The PDK used here is ASAP7 with modified .lib files: the timing, capacitance and power values were changed, while the .lef, .gds and wire RC files are unchanged. All results below are for the modified .lib, and differ from what the original PDK gives.

File: config.mk
export PLATFORM = asap7
export DESIGN_NAME = kb_scan_ctrl_flat
export DESIGN_NICKNAME = d
export VERILOG_FILES = /design/src/rtl/kb_scan_ctrl_if.sv /design/src/rtl/kb_scan_ctrl.sv /design/src/flat_wrapper.sv
export SDC_FILE = /design/constraint.sdc
export NUM_CORES = 1
export LEC_CHECK = 0
export BC_NLDM_LIB_FILES = /design/modified/asap7sc7p5t_AO_RVT_FF_nldm_211120.lib /design/modified/asap7sc7p5t_INVBUF_RVT_FF_nldm_220122.lib /design/modified/asap7sc7p5t_OA_RVT_FF_nldm_211120.lib /design/modified/asap7sc7p5t_SIMPLE_RVT_FF_nldm_211120.lib /design/modified/asap7sc7p5t_SEQ_RVT_FF_nldm_220123.lib
export BUFFER_PORTS_ARGS = -buffer_cell BUFx2_ASAP7_75t_R
export CELL_PAD_IN_SITES_DETAIL_PLACEMENT = 2
export CELL_PAD_IN_SITES_GLOBAL_PLACEMENT = 2
export CORE_MARGIN = 1.2
export CORE_UTILIZATION = 42
export CORNER = BC
export DETAILED_ROUTE_END_ITERATION = 12
export GPL_TIMING_DRIVEN = 0
export PLACE_DENSITY_LB_ADDON = 0.1
export SLEW_MARGIN = 20
export SYNTH_ARGS = -nofsm -noshare
export SYNTH_HDL_FRONTEND = slang
export SYNTH_SLANG_ARGS = --single-unit
File: constraint.sdc
# times in ps, capacitances in fF
create_clock -name clk -period 450 [get_ports clk]
set_clock_uncertainty 10 [all_clocks]
set_input_delay 45 -clock clk [delete_from_list [all_inputs] [get_ports clk]]
set_output_delay 45 -clock clk [all_outputs]
set_load 2 [all_outputs]
File: src/rtl/kb_scan_ctrl_if.sv
// Byte-in / key-state-out bundle between the kb receiver and kb_scan_ctrl.
// master: the receiver side that drives bytes. slave: the scan controller.
interface kb_scan_ctrl_if;
  // Handshake: rx_done_tick is a one-cycle valid strobe with no ready.
  // rx_data is meaningful only in a cycle where rx_done_tick=1, and the
  // controller accepts every byte.
  logic [7:0] rx_data;
  logic       rx_done_tick;
  logic [4:0] p1;
  logic [4:0] p2;
  logic       p1_fire;
  logic       p2_fire;
  logic       seq_err;
  logic [2:0] state;

  modport master (
    output rx_data, rx_done_tick,
    input  p1, p2, p1_fire, p2_fire, seq_err, state
  );

  modport slave (
    input  rx_data, rx_done_tick,
    output p1, p2, p1_fire, p2_fire, seq_err, state
  );
endinterface

File: src/rtl/kb_scan_ctrl.sv
// PS/2 scan-code sequencer: decodes prefix sequences into per-player held-key
// vectors, with rate-limited fire strobes and a stalled-prefix watchdog.
module kb_scan_ctrl #(
  parameter int REQUIRE_EXT = 1,
  parameter int CD_W        = 24,
  parameter int COOLDOWN    = 5000000,
  parameter int TO_W        = 16,
  parameter int PREFIX_TO   = 50000
) (
  input  logic       clk,
  input  logic       reset,
  kb_scan_ctrl_if.slave bus
);

  localparam logic [2:0] IDLE    = 3'd0;
  localparam logic [2:0] EXT     = 3'd1;
  localparam logic [2:0] BRK     = 3'd2;
  localparam logic [2:0] EXT_BRK = 3'd3;
  localparam logic [2:0] PAUSE   = 3'd4;

  localparam logic [CD_W-1:0] CD_LOAD = CD_W'(COOLDOWN - 1);
  localparam logic [TO_W-1:0] TO_LAST = TO_W'(PREFIX_TO - 1);

  logic [7:0]      byte_q;
  logic            tick_q;
  logic [2:0]      state;
  logic [2:0]      state_n;
  logic [2:0]      skip;
  logic [2:0]      skip_n;
  logic [4:0]      p1_r;
  logic [4:0]      p2_r;
  logic [4:0]      p1_n;
  logic [4:0]      p2_n;
  logic            p1_fire_r;
  logic            p2_fire_r;
  logic            seq_err_r;
  logic            err_n;
  logic            ev_make;
  logic            ev_brk;
  logic            ev_ext;
  logic            clear;
  logic            wd_expire;
  logic            fire1;
  logic            fire2;
  logic [9:0]      mask;
  logic [CD_W-1:0] cd1;
  logic [CD_W-1:0] cd2;
  logic [TO_W-1:0] wd;

  // Returns {p2_mask, p1_mask} for a code; all-zero means unmapped.
  function automatic logic [9:0] key_map(input logic [7:0] code, input logic ext);
    logic [9:0] m;
    m = '0;
    if (!ext) begin
      case (code)
        8'h1D:   m[0] = 1'b1;
        8'h1B:   m[1] = 1'b1;
        8'h1C:   m[2] = 1'b1;
        8'h23:   m[3] = 1'b1;
        8'h3B:   m[4] = 1'b1;
        8'h4C:   m[9] = 1'b1;
        default: m = m;
      endcase
    end
    if (ext || (REQUIRE_EXT == 0)) begin
      case (code)
        8'h75:   m[5] = 1'b1;
        8'h72:   m[6] = 1'b1;
        8'h6B:   m[7] = 1'b1;
        8'h74:   m[8] = 1'b1;
        default: m = m;
      endcase
    end
    return m;
  endfunction

  // Input register: the byte is decoded one edge after it is sampled.
  always_ff @(posedge clk) begin
    if (!reset) begin
      byte_q <= 8'h00;
      tick_q <= 1'b0;
    end else begin
      byte_q <= bus.rx_data;
      tick_q <= bus.rx_done_tick;
    end
  end

  assign wd_expire = (state != IDLE) && (wd == TO_LAST);

  always_comb begin
    state_n = state;
    skip_n  = skip;
    err_n   = 1'b0;
    ev_make = 1'b0;
    ev_brk  = 1'b0;
    ev_ext  = 1'b0;
    clear   = 1'b0;
    if (tick_q) begin
      if (byte_q == 8'h00 || byte_q == 8'hFF) begin
        clear   = 1'b1;
        err_n   = 1'b1;
        state_n = IDLE;
      end else begin
        case (state)
          IDLE: begin
            case (byte_q)
              8'hF0:        state_n = BRK;
              8'hE0:        state_n = EXT;
              8'hE1: begin
                state_n = PAUSE;
                skip_n  = 3'd7;
              end
              8'hAA:        clear = 1'b1;
              8'hFA, 8'hFE: clear = 1'b0;
              default:      ev_make = 1'b1;
            endcase
          end
          EXT: begin
            if (byte_q == 8'hF0) begin
              state_n = EXT_BRK;
            end else if (byte_q != 8'hE0) begin
              ev_make = 1'b1;
              ev_ext  = 1'b1;
              state_n = IDLE;
            end
          end
          BRK, EXT_BRK: begin
            if (byte_q == 8'hE0 || byte_q == 8'hF0) begin
              err_n = 1'b1;
            end else begin
              ev_brk = 1'b1;
              ev_ext = (state == EXT_BRK);
            end
            state_n = IDLE;
          end
          PAUSE: begin
            // Pause bytes are swallowed whole, including embedded E1/F0.
            skip_n = skip - 3'd1;
            if (skip <= 3'd1) state_n = IDLE;
          end
          default: state_n = IDLE;
        endcase
      end
    end else if (wd_expire) begin
      state_n = IDLE;
      err_n   = 1'b1;
    end
  end

  assign mask = key_map(byte_q, ev_ext);

  always_comb begin
    p1_n = p1_r;
    p2_n = p2_r;
    if (clear) begin
      p1_n = '0;
      p2_n = '0;
    end else if (ev_make) begin
      p1_n = p1_r | mask[4:0];
      p2_n = p2_r | mask[9:5];
    end else if (ev_brk) begin
      p1_n = p1_r & ~mask[4:0];
      p2_n = p2_r & ~mask[9:5];
    end
  end

  // Fire only on a 0->1 shoot edge; repeats and cooled-down makes are silent.
  assign fire1 = ev_make && mask[4] && !p1_r[4] && (cd1 == '0);
  assign fire2 = ev_make && mask[9] && !p2_r[4] && (cd2 == '0);

  always_ff @(posedge clk) begin
    if (!reset) begin
      state     <= IDLE;
      skip      <= 3'd0;
      p1_r      <= '0;
      p2_r      <= '0;
      p1_fire_r <= 1'b0;
      p2_fire_r <= 1'b0;
      seq_err_r <= 1'b0;
      cd1       <= '0;
      cd2       <= '0;
      wd        <= '0;
    end else begin
      state     <= state_n;
      skip      <= skip_n;
      p1_r      <= p1_n;
      p2_r      <= p2_n;
      p1_fire_r <= fire1;
      p2_fire_r <= fire2;
      seq_err_r <= err_n;
      if (fire1)            cd1 <= CD_LOAD;
      else if (cd1 != '0)   cd1 <= cd1 - 1'b1;
      if (fire2)            cd2 <= CD_LOAD;
      else if (cd2 != '0)   cd2 <= cd2 - 1'b1;
      if (tick_q || state == IDLE || wd_expire) wd <= '0;
      else                                      wd <= wd + 1'b1;
    end
  end

  assign bus.p1      = p1_r;
  assign bus.p2      = p2_r;
  assign bus.p1_fire = p1_fire_r;
  assign bus.p2_fire = p2_fire_r;
  assign bus.seq_err = seq_err_r;
  assign bus.state   = state;

endmodule

File: src/flat_wrapper.sv
// flat-port wrapper written by rule: the top's interface ports become plain ports
module kb_scan_ctrl_flat 
#(
  parameter int REQUIRE_EXT = 1,
  parameter int CD_W        = 24,
  parameter int COOLDOWN    = 5000000,
  parameter int TO_W        = 16,
  parameter int PREFIX_TO   = 50000
)
  (clk, reset, bus_rx_data, bus_rx_done_tick, bus_p1, bus_p2, bus_p1_fire, bus_p2_fire, bus_seq_err, bus_state);
  kb_scan_ctrl_if bus_i ();
  input  logic clk;
  input  logic reset;
  input wire logic [$bits(bus_i.rx_data)-1:0] bus_rx_data;
  input wire logic [$bits(bus_i.rx_done_tick)-1:0] bus_rx_done_tick;
  output wire logic [$bits(bus_i.p1)-1:0] bus_p1;
  output wire logic [$bits(bus_i.p2)-1:0] bus_p2;
  output wire logic [$bits(bus_i.p1_fire)-1:0] bus_p1_fire;
  output wire logic [$bits(bus_i.p2_fire)-1:0] bus_p2_fire;
  output wire logic [$bits(bus_i.seq_err)-1:0] bus_seq_err;
  output wire logic [$bits(bus_i.state)-1:0] bus_state;
  assign bus_i.rx_data = bus_rx_data;
  assign bus_i.rx_done_tick = bus_rx_done_tick;
  assign bus_p1 = bus_i.p1;
  assign bus_p2 = bus_i.p2;
  assign bus_p1_fire = bus_i.p1_fire;
  assign bus_p2_fire = bus_i.p2_fire;
  assign bus_seq_err = bus_i.seq_err;
  assign bus_state = bus_i.state;
  kb_scan_ctrl #(.REQUIRE_EXT(REQUIRE_EXT), .CD_W(CD_W), .COOLDOWN(COOLDOWN), .TO_W(TO_W), .PREFIX_TO(PREFIX_TO)) u_core (.clk(clk), .reset(reset), .bus(bus_i));
endmodule
File: asap7_excerpts/config.mk
# Some lines of asap7/config.mk
# A value set with ?= is a default, which the design's own settings replace.
export DONT_USE_CELLS          = *x1p*_ASAP7* *xp*_ASAP7*
export DONT_USE_CELLS          += SDF* ICG*
export PLACE_DENSITY ?= 0.60
export MIN_ROUTING_LAYER       ?= M2
export MIN_CLK_ROUTING_LAYER   ?= M4
export MAX_ROUTING_LAYER       ?= M7
File: asap7_excerpts/tech.lef
# Some lines of asap7/lef/asap7_tech_1x_201209.lef
LAYER M2
  TYPE ROUTING ;
  DIRECTION HORIZONTAL ;
  WIDTH 0.018 ;
  PITCH 0.045 0.036 ;
END M2
LAYER M3
  TYPE ROUTING ;
  DIRECTION VERTICAL ;
  PITCH 0.036 ;
  WIDTH 0.018 ;
END M3
LAYER M4
  TYPE ROUTING ;
  DIRECTION HORIZONTAL ;
  PITCH 0.048 ;
  WIDTH 0.024 ;
END M4
LAYER M5
  TYPE ROUTING ;
  DIRECTION VERTICAL ;
  PITCH 0.048 ;
  WIDTH 0.024 ;
END M5
LAYER M6
  TYPE ROUTING ;
  DIRECTION HORIZONTAL ;
  PITCH 0.064 ;
  WIDTH 0.032 ;
END M6
LAYER M7
  TYPE ROUTING ;
  DIRECTION VERTICAL ;
  PITCH 0.064 ;
  WIDTH 0.032 ;
  TYPE ROUTING ;
  DIRECTION VERTICAL ;
END M7
# Some lines of asap7/lef/asap7sc7p5t_28_R_1x_220121a.lef
SITE asap7sc7p5t
  CLASS CORE ;
  SIZE 0.054 BY 0.270 ;
END asap7sc7p5t
File: asap7_excerpts/setRC.tcl
# Some lines of asap7/setRC.tcl
# kohm/um and fF/um, for estimates until the routed wires are extracted.
set_layer_rc -layer M2 -resistance 4.62311E-02 -capacitance 1.84542E-01
set_layer_rc -layer M3 -resistance 3.63251E-02 -capacitance 1.53955E-01
set_layer_rc -layer M4 -resistance 2.03083E-02 -capacitance 1.89434E-01
set_layer_rc -layer M5 -resistance 1.93005E-02 -capacitance 1.71593E-01
set_layer_rc -layer M6 -resistance 1.18619E-02 -capacitance 1.76146E-01
set_layer_rc -layer M7 -resistance 1.25311E-02 -capacitance 1.47030E-01
set_wire_rc -signal -resistance 3.23151E-02 -capacitance 1.73323E-01
set_wire_rc -clock -resistance 5.13971E-02 -capacitance 1.44549E-01
File: asap7_excerpts/modified/cells.lib
/* Modified .lib (not the original ASAP7 values) */
/* An excerpt, not the whole library; the values are the modified ones that the flow read. Cells:
   for some kinds of gate, the type with the most instances after synthesis of the first run. It
   also covers part of the worst setup path after layout of the first run. Delay tables are given
   for some arcs of that path, cut to the rows and columns near its slews and loads. Where several
   tables fit an arc's edges, the slowest sets its delay; tables that set no delay on this path are
   left out. Further tables are examples, with their first few index points only. Units and nominal
   conditions, the same in each file, are given once. Everything else is left out. */
/* /design/modified/asap7sc7p5t_AO_RVT_FF_nldm_211120.lib (modified) */
library (asap7sc7p5t_AO_RVT_FF_nldm_211120) {
  delay_model : table_lookup;
  capacitive_load_unit (1,ff);
  leakage_power_unit : "1pW";
  time_unit : "1ps";
  voltage_unit : "1V";
  nom_voltage : 0.77;
  lu_table_template (delay_template_7x7_x1) {
    variable_1 : input_net_transition;
    variable_2 : total_output_net_capacitance;
  }
  cell (AO31x2_ASAP7_75t_R) {
    area : 0.23328;
    pin (Y) {
      direction : output;
      function : "(A1 * A2 * A3) + (B)";
      max_capacitance : 92.16;
      timing () {
        related_pin : "B";
        timing_sense : positive_unate;
        timing_type : combinational;
        when : "(A1 * A2 * !A3)";
        cell_rise (delay_template_7x7_x1) {
          index_1 ("20, 40");
          index_2 ("2.88, 5.76, 11.52, 23.04");
          values ( \
            "40.6217, 48.4036, 62.0304, 87.7076", \
            "48.7935, 56.7144, 70.4924, 96.186" \
          );
        }
      }
    }
    pin (A1) {
      direction : input;
      capacitance : 1.4221;
    }
    pin (A2) {
      direction : input;
      capacitance : 1.33132;
    }
    pin (A3) {
      direction : input;
      capacitance : 1.31974;
    }
    pin (B) {
      direction : input;
      capacitance : 1.14537;
    }
  }
  cell (AOI21x1_ASAP7_75t_R) {
    area : 0.11664;
    leakage_power () {
      value : 58.1707;
    }
    pin (Y) {
      direction : output;
      function : "(!A1 * !B) + (!A2 * !B)";
      max_capacitance : 23.04;
    }
    pin (A1) {
      direction : input;
      capacitance : 1.42576;
    }
    pin (A2) {
      direction : input;
      capacitance : 1.25324;
    }
    pin (B) {
      direction : input;
      capacitance : 1.42786;
    }
  }
}
/* /design/modified/asap7sc7p5t_INVBUF_RVT_FF_nldm_220122.lib (modified) */
library (asap7sc7p5t_INVBUF_RVT_FF_nldm_211120) {
  lu_table_template (delay_template_7x7_x1) {
    variable_1 : input_net_transition;
    variable_2 : total_output_net_capacitance;
  }
  cell (BUFx2_ASAP7_75t_R) {
    area : 0.0729;
    leakage_power () {
      value : 118.291;
    }
    pin (Y) {
      direction : output;
      function : "A";
      max_capacitance : 92.16;
      timing () {
        related_pin : "A";
        timing_sense : positive_unate;
        timing_type : combinational;
        cell_fall (delay_template_7x7_x1) {
          index_1 ("20, 40");
          index_2 ("5.76, 11.52");
          values ( \
            "31.6605, 40.6965", \
            "38.2276, 47.3823" \
          );
        }
      }
    }
    pin (A) {
      direction : input;
      capacitance : 0.600124;
    }
  }
  cell (INVx1_ASAP7_75t_R) {
    area : 0.04374;
    leakage_power () {
      value : 37.8348;
    }
    pin (Y) {
      direction : output;
      function : "!A";
      max_capacitance : 46.08;
      timing () {
        related_pin : "A";
        timing_sense : negative_unate;
        timing_type : combinational;
        cell_rise (delay_template_7x7_x1) {
          index_1 ("5, 10, 20");
          index_2 ("0.72, 1.44, 2.88");
          values ( \
            "5.66287, 7.81609, 12.0325", \
            "7.27438, 9.64965, 13.847", \
            "9.55497, 12.7101, 17.6817" \
          );
        }
      }
    }
    pin (A) {
      direction : input;
      capacitance : 0.642693;
    }
  }
}
/* /design/modified/asap7sc7p5t_OA_RVT_FF_nldm_211120.lib (modified) */
library (asap7sc7p5t_OA_RVT_FF_nldm_211120) {
  lu_table_template (delay_template_7x7_x1) {
    variable_1 : input_net_transition;
    variable_2 : total_output_net_capacitance;
  }
  power_lut_template (power_template_7x7_x1) {
    variable_1 : input_transition_time;
    variable_2 : total_output_net_capacitance;
  }
  cell (OA21x2_ASAP7_75t_R) {
    area : 0.10206;
    leakage_power () {
      value : 107.738;
    }
    pin (Y) {
      direction : output;
      function : "(A1 * B) + (A2 * B)";
      max_capacitance : 92.16;
      timing () {
        related_pin : "A1";
        timing_sense : positive_unate;
        timing_type : combinational;
        cell_rise (delay_template_7x7_x1) {
          index_1 ("20, 40");
          index_2 ("1.44, 2.88");
          values ( \
            "19.2783, 21.7047", \
            "23.256, 25.7432" \
          );
        }
      }
      internal_power () {
        related_pin : "B";
        when : "(!A1 * A2)";
        rise_power (power_template_7x7_x1) {
          index_1 ("5, 10");
          index_2 ("1.44, 2.88, 5.76");
          values ( \
            "0.187935, 0.196632, 0.206324", \
            "0.182828, 0.190948, 0.201155" \
          );
        }
      }
    }
    pin (A1) {
      direction : input;
      capacitance : 0.568888;
    }
    pin (A2) {
      direction : input;
      capacitance : 0.596611;
    }
    pin (B) {
      direction : input;
      capacitance : 0.585415;
    }
  }
}
/* /design/modified/asap7sc7p5t_SIMPLE_RVT_FF_nldm_211120.lib (modified) */
library (asap7sc7p5t_SIMPLE_RVT_FF_nldm_250407) {
  lu_table_template (delay_template_7x7) {
    variable_1 : input_net_transition;
    variable_2 : total_output_net_capacitance;
  }
  power_lut_template (power_template_7x7) {
    variable_1 : input_transition_time;
    variable_2 : total_output_net_capacitance;
  }
  cell (AND3x1_ASAP7_75t_R) {
    area : 0.08748;
    cell_leakage_power : 72.865;
    leakage_power () {
      value : 72.865;
    }
    pin (Y) {
      direction : output;
      function : "(A * B * C)";
      max_capacitance : 46.08;
      internal_power () {
        related_pin : "C";
        rise_power (power_template_7x7) {
          index_1 ("5, 10");
          index_2 ("0.72, 1.44, 2.88");
          values ( \
            "0.351261, 0.3608, 0.372311", \
            "0.340904, 0.35034, 0.361887" \
          );
        }
      }
    }
    pin (A) {
      direction : input;
      capacitance : 0.685988;
    }
    pin (B) {
      direction : input;
      capacitance : 0.643069;
    }
    pin (C) {
      direction : input;
      capacitance : 0.677688;
    }
  }
  cell (AND5x1_ASAP7_75t_R) {
    area : 0.11664;
    pin (Y) {
      direction : output;
      function : "(A * B * C * D * E)";
      max_capacitance : 368.64;
      timing () {
        related_pin : "D";
        timing_sense : positive_unate;
        timing_type : combinational;
        cell_rise (delay_template_7x7) {
          index_1 ("10, 20, 40");
          index_2 ("5.76, 11.52");
          values ( \
            "62.0294, 84.6544", \
            "63.9095, 86.5057", \
            "66.9189, 89.5918" \
          );
        }
      }
    }
    pin (A) {
      direction : input;
      capacitance : 0.59407;
    }
    pin (B) {
      direction : input;
      capacitance : 0.547091;
    }
    pin (C) {
      direction : input;
      capacitance : 0.545607;
    }
    pin (D) {
      direction : input;
      capacitance : 0.545269;
    }
    pin (E) {
      direction : input;
      capacitance : 0.588425;
    }
  }
  cell (NAND2x1_ASAP7_75t_R) {
    area : 0.08748;
    cell_leakage_power : 96.3901;
    leakage_power () {
      value : 96.3901;
    }
    pin (Y) {
      direction : output;
      function : "(!A) + (!B)";
      max_capacitance : 46.08;
    }
    pin (A) {
      direction : input;
      capacitance : 1.04661;
    }
    pin (B) {
      direction : input;
      capacitance : 1.04813;
    }
  }
  cell (NAND2x2_ASAP7_75t_R) {
    area : 0.1458;
    pin (Y) {
      direction : output;
      function : "(!A) + (!B)";
      max_capacitance : 92.16;
      timing () {
        related_pin : "B";
        timing_sense : negative_unate;
        timing_type : combinational;
        cell_rise (delay_template_7x7) {
          index_1 ("20, 40");
          index_2 ("1.44, 2.88, 5.76");
          values ( \
            "11.289, 14.3909, 19.334", \
            "14.9525, 18.9843, 25.4726" \
          );
        }
      }
    }
    pin (A) {
      direction : input;
      capacitance : 2.03612;
    }
    pin (B) {
      direction : input;
      capacitance : 2.15511;
    }
  }
  cell (NOR2x1_ASAP7_75t_R) {
    area : 0.08748;
    cell_leakage_power : 61.9284;
    leakage_power () {
      value : 61.9284;
    }
    pin (Y) {
      direction : output;
      function : "(!A * !B)";
      max_capacitance : 46.08;
      timing () {
        related_pin : "A";
        timing_sense : negative_unate;
        timing_type : combinational;
        cell_rise (delay_template_7x7) {
          index_1 ("5, 10, 20");
          index_2 ("0.72, 1.44");
          values ( \
            "10.0221, 12.8124", \
            "11.8222, 14.7016", \
            "14.1415, 17.5745" \
          );
        }
      }
    }
    pin (A) {
      direction : input;
      capacitance : 0.99139;
    }
    pin (B) {
      direction : input;
      capacitance : 1.00481;
    }
  }
  cell (OR3x1_ASAP7_75t_R) {
    area : 0.08748;
    cell_leakage_power : 63.3418;
    leakage_power () {
      value : 63.3418;
    }
    pin (Y) {
      direction : output;
      function : "(A) + (B) + (C)";
      max_capacitance : 46.08;
      timing () {
        related_pin : "A";
        timing_sense : positive_unate;
        timing_type : combinational;
        cell_rise (delay_template_7x7) {
          index_1 ("5, 10, 20");
          index_2 ("0.72, 1.44");
          values ( \
            "10.6845, 12.9107", \
            "12.1897, 14.4187", \
            "14.2456, 16.5067" \
          );
        }
      }
    }
    pin (A) {
      direction : input;
      capacitance : 0.634084;
    }
    pin (B) {
      direction : input;
      capacitance : 0.594791;
    }
    pin (C) {
      direction : input;
      capacitance : 0.62688;
    }
  }
  cell (XNOR2x2_ASAP7_75t_R) {
    area : 0.16038;
    cell_leakage_power : 182.151;
    leakage_power () {
      value : 182.151;
    }
    pin (Y) {
      direction : output;
      function : "(A * B) + (!A * !B)";
      max_capacitance : 92.16;
      timing () {
        related_pin : "A";
        timing_sense : non_unate;
        timing_type : combinational;
        cell_rise (delay_template_7x7) {
          index_1 ("5, 10");
          index_2 ("1.44, 2.88");
          values ( \
            "32.3471, 35.8842", \
            "34.1495, 37.6951" \
          );
        }
      }
    }
    pin (A) {
      direction : input;
      capacitance : 1.11471;
    }
    pin (B) {
      direction : input;
      capacitance : 1.04477;
    }
  }
}
/* /design/modified/asap7sc7p5t_SEQ_RVT_FF_nldm_220123.lib (modified) */
library (asap7sc7p5t_SEQ_RVT_FF_nldm_220123) {
  lu_table_template (delay_template_7x7) {
    variable_1 : input_net_transition;
    variable_2 : total_output_net_capacitance;
  }
  power_lut_template (passive_power_template_7x1) {
    variable_1 : input_transition_time;
  }
  cell (DFFHQNx1_ASAP7_75t_R) {
    area : 0.2916;
    leakage_power () {
      value : 201.935;
    }
    pin (QN) {
      direction : output;
      function : "IQN";
      max_capacitance : 46.08;
      timing () {
        related_pin : "CLK";
        timing_sense : non_unate;
        timing_type : rising_edge;
        cell_fall (delay_template_7x7) {
          index_1 ("10, 20, 40");
          index_2 ("2.88, 5.76, 11.52");
          values ( \
            "63.7806, 76.8919, 98.741", \
            "67.7913, 80.9069, 102.801", \
            "73.5927, 86.708, 108.587" \
          );
        }
      }
    }
    pin (CLK) {
      direction : input;
      capacitance : 0.52723;
      internal_power () {
        when : "(!D * !QN)";
        fall_power (passive_power_template_7x1) {
          index_1 ("5, 10, 20");
          values ( \
            "0.956219, 0.9485, 0.941631" \
          );
        }
      }
    }
    pin (D) {
      direction : input;
      capacitance : 0.627563;
    }
    ff (IQN,IQNN) {
      clocked_on : "CLK";
      next_state : "!D";
    }
  }
}
Results with the modified .lib:
# Yosys cells after proc, flatten, opt, wreduce, memory -nomap -nowiden
# Index checks and enable logic that the tools add are counted.
# Widths: inputs -> output; s select.
[totals]
input_bits = 11
rom_bits = 0
latchBits = 0
n_memories = 0
ff_bits = 92
ram_bits = 0
[classes]
reduce_logical = 33
addsub = 4
n_lt_le_gt_ge = 1
shifts = 0
bitwise_logic = 8
multipliers = 0
div = 0
eq_ne = 27
mux = 53
[op_table]
columns = ["operator", "n"]
rows = [
  ["$mux 23", 4],
  ["$eq 8x8->1 const B", 7],
  ["$logic_not 24->1", 2],
  ["$reduce_bool 24->1", 2],
  ["$sub 24x1->24 const B", 2],
  ["$eq 8x7->1 const B", 5],
  ["$mux 1", 31],
  ["$eq 8x5->1 const B", 3],
  ["$mux 3", 7],
  ["$mux 5", 4],
  ["$pmux 3 s3", 2],
  ["$add 16x1->16 const B", 1],
  ["$eq 16x16->1 const B", 1],
  ["$eq 8x6->1 const B", 2],
  ["$and 5x5->5", 2],
  ["$mux 10", 1],
  ["$not 5->5", 2],
  ["$or 5x5->5", 2],
  ["$reduce_bool 2->1", 5],
  ["$reduce_or 2->1", 5],
  ["$mux 9", 1],
  ["$logic_not 8->1", 1],
  ["$ne 8x8->1 const B", 1],
  ["$reduce_and 4->1", 2],
  ["other kinds (18)", 31],
]

# Longest topological paths before layout
# Gate-level depths: netlist of the first run.
[depth]
ltp_word = 13
depth_mapped = 9

# Worst setup path after synthesis of the first run
# OpenSTA, ideal clock, no wires.
[synth_timing]
path_kind = "reg-to-reg"
start = "register u_core.byte_q[2]"
end = "register u_core.cd2[0]"
path_buffers = 3
stages_incl_launch_ff = 10
slack_ps = 89.2
period_less_slack_ps = 360.8
arrival_ps = 328.6
cell_sequence = "DFFHQNx1 BUFx4f AND4x1 BUFx6f AO211x2 OR3x2 AND3x1 AND3x1 BUFx3 OA21x2"
[synth_via]
elab_chain_len = 11
elab_cells_between_ends = 30
[synth_rtl]
columns = ["item", "line", "text"]
rows = [
  ["start, declared", "kb_scan_ctrl.sv:24", "logic [7:0] byte_q;"],
  ["start signal, assigned", "kb_scan_ctrl.sv:83", "byte_q <= bus.rx_data;"],
  ["$ne 8x8->1, or another cell as far along", "kb_scan_ctrl.sv:121", "end else if (byte_q != 8'hE0) begin"],
  ["$mux 1 / $logic_or 1x1->1 (equally long branches)", "kb_scan_ctrl.sv:121, kb_scan_ctrl.sv:128", ""],
  ["$mux 1 (on tied branches)", "kb_scan_ctrl.sv:119, kb_scan_ctrl.sv:128", ""],
  ["$pmux 1 s2", "kb_scan_ctrl.sv:104", "case (state)"],
  ["$mux 1", "kb_scan_ctrl.sv:99", "if (byte_q == 8'h00 || byte_q == 8'hFF) begin"],
  ["$mux 1", "kb_scan_ctrl.sv:98", "if (tick_q) begin"],
  ["$mux 10", "kb_scan_ctrl.sv:54", "if (!ext) begin"],
  ["$logic_and 1x1->1 (*) (3 in a row)", "kb_scan_ctrl.sv:169", "assign fire2 = ev_make && mask[9] && !p2_r[4] && (cd2 == '0);"],
  ["$mux 23 / $reduce_bool 2->1 (equally long branches)", "-", ""],
  ["end signal, assigned", "kb_scan_ctrl.sv:194", "else if (cd2 != '0) cd2 <= cd2 - 1'b1;"],
  ["end, declared", "kb_scan_ctrl.sv:47", "logic [CD_W-1:0] cd2;"],
]
# Mark *: on every way between the ends. The rest lies on a longest branch, timed or not.
# A chain may end at the register's enable or synchronous reset.

# Worst setup path in the final report of the first run
[layout_timing]
start = "register u_core.byte_q[7]"
end = "register u_core.cd2[18]"
# Same word-level chain as after synthesis.

# The excerpt's cells in the synthesized netlist of the first run
[synth_cell_usage]
columns = ["cell", "n", "total_area_um2"]
rows = [
  ["DFFHQNx1", 92, 26.827],
  ["AND3x1", 57, 4.986],
  ["INVx1", 40, 1.750],
  ["OA21x2", 38, 3.878],
  ["NAND2x1", 26, 2.274],
  ["NOR2x1", 23, 2.012],
  ["XNOR2x2", 20, 3.208],
  ["AND5x1", 16, 1.866],
  ["BUFx2", 15, 1.094],
  ["OR3x1", 13, 1.137],
  ["AOI21x1", 12, 1.400],
  ["AO31x2", 4, 0.933],
  ["NAND2x2", 1, 0.146],
  ["types not in the excerpt (23)", 167, 19.100],
  ["total", 524, 70.611],
]

# Cell delays on the worst setup path of the routed design of the first run
# Extracted parasitics: loads include the wires, and delays are computed at the effective capacitance, not at the whole load.
[layout_path_start]
path_kind = "reg-to-reg"
launch_clk_at_ps = 67.5
[layout_arcs]
columns = ["cell", "pins", "edges", "wire_delay_in_ps", "input_slew_ps", "fanout", "load_cap_fF", "arc_delay_ps"]
rows = [
  ["DFFHQNx1", "CLK to QN", "rise to fall", 0.0, 29.3, 3, 3.16, 71.6],
  ["BUFx2", "A to Y", "fall to fall", 0.2, 39.3, 10, 7.86, 40.9],
  ["AND4x1", "A to Y", "fall to fall", 1.0, 32.0, 2, 3.00, 31.6],
  ["NAND2x2", "B to Y", "fall to rise", 0.3, 25.7, 6, 4.86, 19.1],
  ["AND5x1", "D to Y", "rise to rise", 0.5, 24.5, 1, 1.28, 47.0],
  ["AO31x2", "B to Y", "rise to rise", 0.1, 22.3, 7, 8.72, 55.7],
  ["AND3x1", "A to Y", "rise to rise", 1.5, 53.3, 4, 3.56, 48.1],
  ["BUFx3", "A to Y", "rise to rise", 0.4, 38.0, 10, 8.02, 33.0],
  ["OA21x2", "A1 to Y", "rise to rise", 2.5, 28.1, 1, 0.70, 19.6],
]
[layout_capture]
arrival_ps = 440.8
t_required_ps = 496.1
slack_ps = 55.3

Results with the modified .lib:
==> flow_metrics.py, run 1 <==
metrics = {
    "timing": {
        "rsz0062_at_grt": "false",
        "finalCriticalPeriod_ps": 395,
        "slew_headroom": 0.702,
        "timing.final.crit_share": 0.877,
        "worst_pin_slew_ps": 95.4,
        "setup_viol": 0,
        "drv_slew": 0,
        "final-hold-violation-count": 0,
        "setup_tns_ps": 0,
        "fmax_mhz": 2530,
    },
    "synth": {
        "yosysMostFrequentCell": "DFFHQNx1",
        "synthArstFlopShare": 0,
        "synth_ff_type": "DFFHQNx1",
        "yosys-top-cells-area": "DFFHQNx1 38%, AND3x1 7.1%, OA21x2 5.5%",
        "synth_area_sq_um": 70.6,
        "synthCells": 524,
        "synthesis.nets": 535,
        "seq_area_frac_synth": 0.380,
        "ys_seq_elements": 92,
        "synth_commonest_cells": "92 x DFFHQNx1, 57 x AND3x1, 41 x AND2x2, 40 x INVx1, 38 x OA21x2",
        "synth.avg_cell_area_sq_um": 0.135,
        "synth_top_area_cell": "DFFHQNx1",
        "synth_top_area_share": 0.380,
        "ys_types": 36,
        "ys_warn_count": 1,
    },
    "grt": {
        "grt_max_degree": 17,
        "track_usage": 0.0767,
        "grt_pass1_wl_um": 2330,
        "grt-ovfl-total": 0,
        "grt_pass1_vias": 4930,
    },
    "final_layout": {
        "final_layout_size_suffix_gt1_frac": 0.392,
        "fillCellCount": 1073,
        "area_growth_pct": 11.1,
        "diodes": 0,
        "multi_input_area_sq_um": 40.3,
        "fin_nets": 590,
        "ff_latch_area_sq_um": 26.8,
        "final_cells": 678,
    },
    "placement": {
        "io_buffers": 26,
        "place_congestion": 0.517,
        "dp.cells": 644,
        "dp_hpwl_um": 1050,
    },
    "clock_network": {
        "cts-root-buf": "BUFx4",
        "clk_latency_ps": 68,
        "cts-buffers-inserted": 9,
        "h-tree-depth": 3,
        "cts_buffer_depth": 2,
        "path_clk_slew_ps": 29,
        "cts_sinks": 92,
        "cts_tree": "done",
    },
    "hold_path": {
        "hold_class": "in2reg",
    },
    "die": {
        "die_y_um": 15.4,
        "initial_utilization": 0.431,
        "dieArea_sq_um": 236,
        "fp.coreArea_sq_um": 164,
        "io_pins": 27,
        "die_x_um": 15.4,
        "rows": 47,
    },
    "worst_setup_path": {
        "crit_buf_inv": 2,
        "path_max_fanout": 10,
        "cpLargestDelayFamily": "simple AND/OR/NAND/NOR gates",
        "cp_data_required_time_ps": 496,
        "worstPathCellList": "BUFx2 -> AND4x1 -> NAND2x2 -> AND5x1 -> AO31x2 -> AND3x1 -> BUFx3 -> OA21x2",
        "start_kind": "register",
        "arrival_ps": 441,
        "slowest_stage": "DFFHQNx1",
        "max_stage_delay_ps": 72,
        "critPathKind": "reg2reg",
        "crit_path_end_kind": "register",
    },
    "power": {
        "leakage_uw": 0.0603,
        "pwr-share-seq": 0.420,
        "p_sw_frac": 0.328,
        "p_int_uw": 980,
        "p_sw_uw": 478,
        "comb_power_share": 0.427,
        "finalPower_uw": 1460,
        "clkPwrFrac": 0.152,
        "peakVddDrop_mv": 5.37,
        "p_per_area_nw_per_um2": 18600,
    },
    "route": {
        "m2_length_um": 606,
        "drt_first_pass_iters": 3,
        "m3_wirelength_um": 753,
        "drt-total-wl_um": 1450,
        "via_per_inst": 7.24,
        "drtIter0Drc": 113,
        "vias": 4910,
        "drc": 0,
        "m4WireLength_um": 56,
        "wl_per_cell_um": 2.13,
        "antenna_left": 0,
    },
    "status": {
        "status": "finished clean",
    },
    "job": {
        "drv_cap": 0,
    },
}
==> path summary, 6_finish.rpt <==
| check | from | end | slack [ps] | cells after the start |
|---|---|---|---|---|
| worst min-delay path | bus_rx_data[3] | u_core.byte_q[3] | 12 | 4 |
| worst max-delay path | u_core.byte_q[7] | u_core.cd2[18] | 55 | 8 |
| worst max register to register | u_core.byte_q[7] | u_core.cd2[18] | 55 | 8 |
| worst min register to register | u_core.cd2[23] | u_core.cd2[23] | 53 | 2 |
==> sequential cells by signal (all words and copies together), names as in the netlist <==
signal and count:
u_core.cd1 24, u_core.cd2 24, u_core.wd 16, u_core.byte_q 8
u_core.bus.p1 5, u_core.bus.p2 5, u_core.bus.state 3, u_core.skip 3
u_core.bus.p1_fire 1, u_core.bus.p2_fire 1, u_core.bus.seq_err 1, u_core.tick_q 1
==> metrics by stage <==
| step | cell area (sq um) | setup WS, ps | hold WS (ps) | utilization |
|---|---|---|---|---|
| 4_1_cts | 78.5 | 58.5 | 9.65 | 0.479 |
| 6_report | 78.5 | 55.3 | 11.6 | 0.479 |
| 3_5_place_dp | 75.2 | 58.9 | 51.6 | 0.459 |
| 3_3_place_gp | 75.2 | 59.8 | 50.1 | 0.459 |
| 2_1_floorplan | 70.6 | 89.2 | 37.8 | - |
| 5_1_grt | 78.5 | 49.2 | 9.68 | 0.479 |
==> cells in the final DEF (no fill, tap or decap), types with 9 or more instances in the layout <==
cell / synthesis / layout
DFFHQNx1: 92 / 92
BUFx2: 15 / 59
AND3x1: 57 / 57
AND2x2: 41 / 41
INVx1: 40 / 40
OA21x2: 38 / 38
AND4x1: 28 / 28
NAND2x1: 26 / 26
NOR2x1: 23 / 23
XNOR2x2: 20 / 20
XOR2x2: 16 / 16
AND5x1: 16 / 16
OA211x2: 14 / 14
OR3x1: 13 / 13
AOI21x1: 12 / 12
OR4x1: 10 / 10
NAND3x1: 9 / 9
OAI21x1: 9 / 9
BUFx4: 0 / 9
==> metal layers <==
metal | vias up | GRT usage | share of wire
M7 | - | 0 | 0
M2 | 2767 | 0.165 | 0.42
M3 | 135 | 0.168 | 0.52
M5 | 0 | 0.0198 | 0.021
M6 | 0 | 0 | 0
M4 | 33 | 0.0165 | 0.039
M1 | 1975 | - | -
==> power by group through the flow <==
stage	clock (uW)	sequential (uW)	combinational, uW
2_1_floorplan	0	622	569
6_report	222	613	623
5_1_grt	236	618	652
3_5_place_dp	0	631	617
3_3_place_gp	0	628	609
4_1_cts	226	613	625
==> tightest hold or removal path: stages <==
cell and delay, ps:
BUFx2 14, BUFx2 16, BUFx2 16, AND2x2 19
==> logic make-up (layout without fill, tap and decap cells) <==
kind of cell | after synthesis | after routing | share of synthesized area
AO/OA/AOI/OAI | 95 | 95 | 0.158
XOR/XNOR | 36 | 36 | 0.0818
buffers and inverters | 61 | 121 | 0.0489
flip-flops | 92 | 92 | 0.380
AND/OR/NAND/NOR | 240 | 240 | 0.331
==> area by class of cell <==
type                    count  share of cell area
clock inverters             5             0.00632
repair buffers             44              0.0409
flip-flops and latches     92               0.342
well taps                  94              0.0349
multi-input cells         371               0.514
clock buffers              11              0.0180
inverters                  40              0.0223
plain buffers              21              0.0217
==> timing repair <==
item                      CTS  global route
setup buffers               0             0
resized for setup           0             0
hold endpoints to repair    9             0
hold buffers               18             0
Note: power is estimated with default switching activity, not from simulation.
==> inputs of run 2 (changes only) <==
PLACE_DENSITY = 0.79   (was not set)
PLACE_DENSITY_LB_ADDON = not set   (was 0.1)
Results with the modified .lib:
==> flow_metrics.py, run 2 (synthesis results as in run 1) <==
metrics = {
    "route": {
        "antenna_left": 0,
        "drt_first_pass_iters": 2,
        "m2_length_um": 608,
        "wl_per_cell_um": 2.14,
        "drtIter0Drc": 71,
        "m3_wirelength_um": 748,
        "drc": 0,
        "via_per_inst": 7.24,
        "m4WireLength_um": 63,
        "drt-total-wl_um": 1450,
        "top_signal_layer_used": "M5",
        "vias": 4911,
    },
    "clock_network": {
        "postCtsResizedCells": 0,
        "cts-buffers-inserted": 9,
        "clk_latency_ps": 67,
        "cts_buffer_depth": 2,
        "path_clk_slew_ps": 28,
        "cts_sinks": 92,
        "cts-root-buf": "BUFx4",
        "cts_tree": "done",
        "h-tree-depth": 3,
    },
    "power": {
        "finalPower_uw": 1500,
        "p_per_area_nw_per_um2": 19100,
        "leakage_uw": 0.0610,
        "peakVddDrop_mv": 5.43,
    },
    "final_layout": {
        "final_area_sq_um": 78.8,
        "final_layout_size_suffix_gt1_frac": 0.392,
        "fin_nets": 590,
        "diodes": 0,
        "final_cells": 678,
        "top_regs": "u_core.cd1: 24 flops, u_core.cd2: 24 flops, u_core.wd: 16 flops",
        "layout_commonest_cell": "DFFHQNx1",
        "mostFrequentLayoutCells": "92 x DFFHQNx1, 60 x BUFx2, 57 x AND3x1, 41 x AND2x2, 40 x INVx1",
        "area_growth_pct": 11.7,
    },
    "worst_setup_path": {
        "regToRegSetupSlack_ps": 58,
        "crit_path_end_kind": "register",
        "start_kind": "register",
        "critPathKind": "reg2reg",
        "slowest_stage": "DFFHQNx1",
        "cp_data_required_time_ps": 496,
        "max_stage_delay_ps": 71,
        "arrival_ps": 437,
        "path_max_fanout": 10,
        "worstPathCellList": "BUFx2 -> AND4x1 -> NAND2x2 -> AND5x1 -> AO31x2 -> AND3x1 -> BUFx3 -> OA21x2",
    },
    "placement": {
        "io_buffers": 26,
        "dp_hpwl_um": 1040,
        "dp.cells": 644,
        "place_congestion": 0.528,
        "placed_area_sq_um": 75.2,
    },
    "grt": {
        "grt_pass1_wl_um": 2390,
        "track_usage": 0.0789,
        "grt-ovfl-total": 0,
        "grt_max_degree": 16,
        "grt_pass1_vias": 5017,
    },
    "timing": {
        "rsz0062_at_grt": "false",
        "setup_viol": 0,
        "final-hold-violation-count": 0,
        "slew_headroom": 0.698,
        "worst_pin_slew_ps": 96.7,
        "timing.final.crit_share": 0.870,
        "drv_slew": 0,
        "setup_tns_ps": 0,
        "fmax_mhz": 2550,
        "finalCriticalPeriod_ps": 392,
        "whs_ps": 11.9,
    },
    "die": {
        "rows": 47,
        "die_x_um": 15.4,
        "dieArea_sq_um": 236,
        "io_pins": 27,
        "initial_utilization": 0.431,
        "fp.coreArea_sq_um": 164,
        "die_y_um": 15.4,
    },
    "hold_path": {
        "hold_class": "in2reg",
    },
    "job": {
        "drv_cap": 0,
    },
    "status": {
        "status": "finished clean",
    },
}
-- run 2: changes by cell type in the layout (fill, tap and decap cells not counted), sizes merged --
| cell | delta |
|---|---|
| BUF | +3 |
| INV | -3 |
-- run 2: path summary, 6_finish.rpt --
kind                                        from               end  cells past startpoint
worst min-delay path              bus_rx_data[3]  u_core.byte_q[3]                      4
worst max register to register  u_core.byte_q[7]    u_core.cd2[14]                      8
worst min register to register    u_core.cd2[23]    u_core.cd2[23]                      2
worst max-delay path            u_core.byte_q[7]    u_core.cd2[14]                      8
-- run 2: layout make-up --
cell class / count / area, sq um
well taps: 94 / 2.74
clock inverters: 2 / 0.190
inverters: 40 / 1.75
repair buffers: 44 / 3.21
multi-input cells: 371 / 40.3
clock buffers: 14 / 2.10
plain buffers: 21 / 1.71
fillers: 1091 / 84.9
flip-flops and latches: 92 / 26.8
-- run 2: where the power goes --
group          switching (uW)  internal, uW
combinational             295           329
clock                     114           151
sequential               66.2           547
-- run 2: timing repair --
item	CTS	global route
endpoints found under the hold margin	9	0
setup buffers	0	0
hold buffers	18	0
setup endpoints to repair	0	0
-- run 2: metrics by stage --
stage | setup WS (ps) | util
2_1_floorplan | 89.2 | -
3_3_place_gp | 60.2 | 0.459
3_5_place_dp | 57.1 | 0.459
4_1_cts | 58.9 | 0.481
5_1_grt | 48.2 | 0.481
6_report | 58.4 | 0.481
-- run 2: metal layers --
metal / global-route usage / vias up
M7: 0 / -
M6: 0 / 0
M5: 0.0214 / 0
M4: 0.0166 / 29
M3: 0.172 / 144
M2: 0.170 / 2763
M1: - / 1975
-- run 2: worst max-delay path, delay by kind of cell, from the launching register on --
kind / cells / cell delay [ps]
buffers and inverters: 2 / 74
DFF: 1 / 71
and+or+nand+nor: 4 / 146
AOI/OAI and AO/OA: 2 / 75
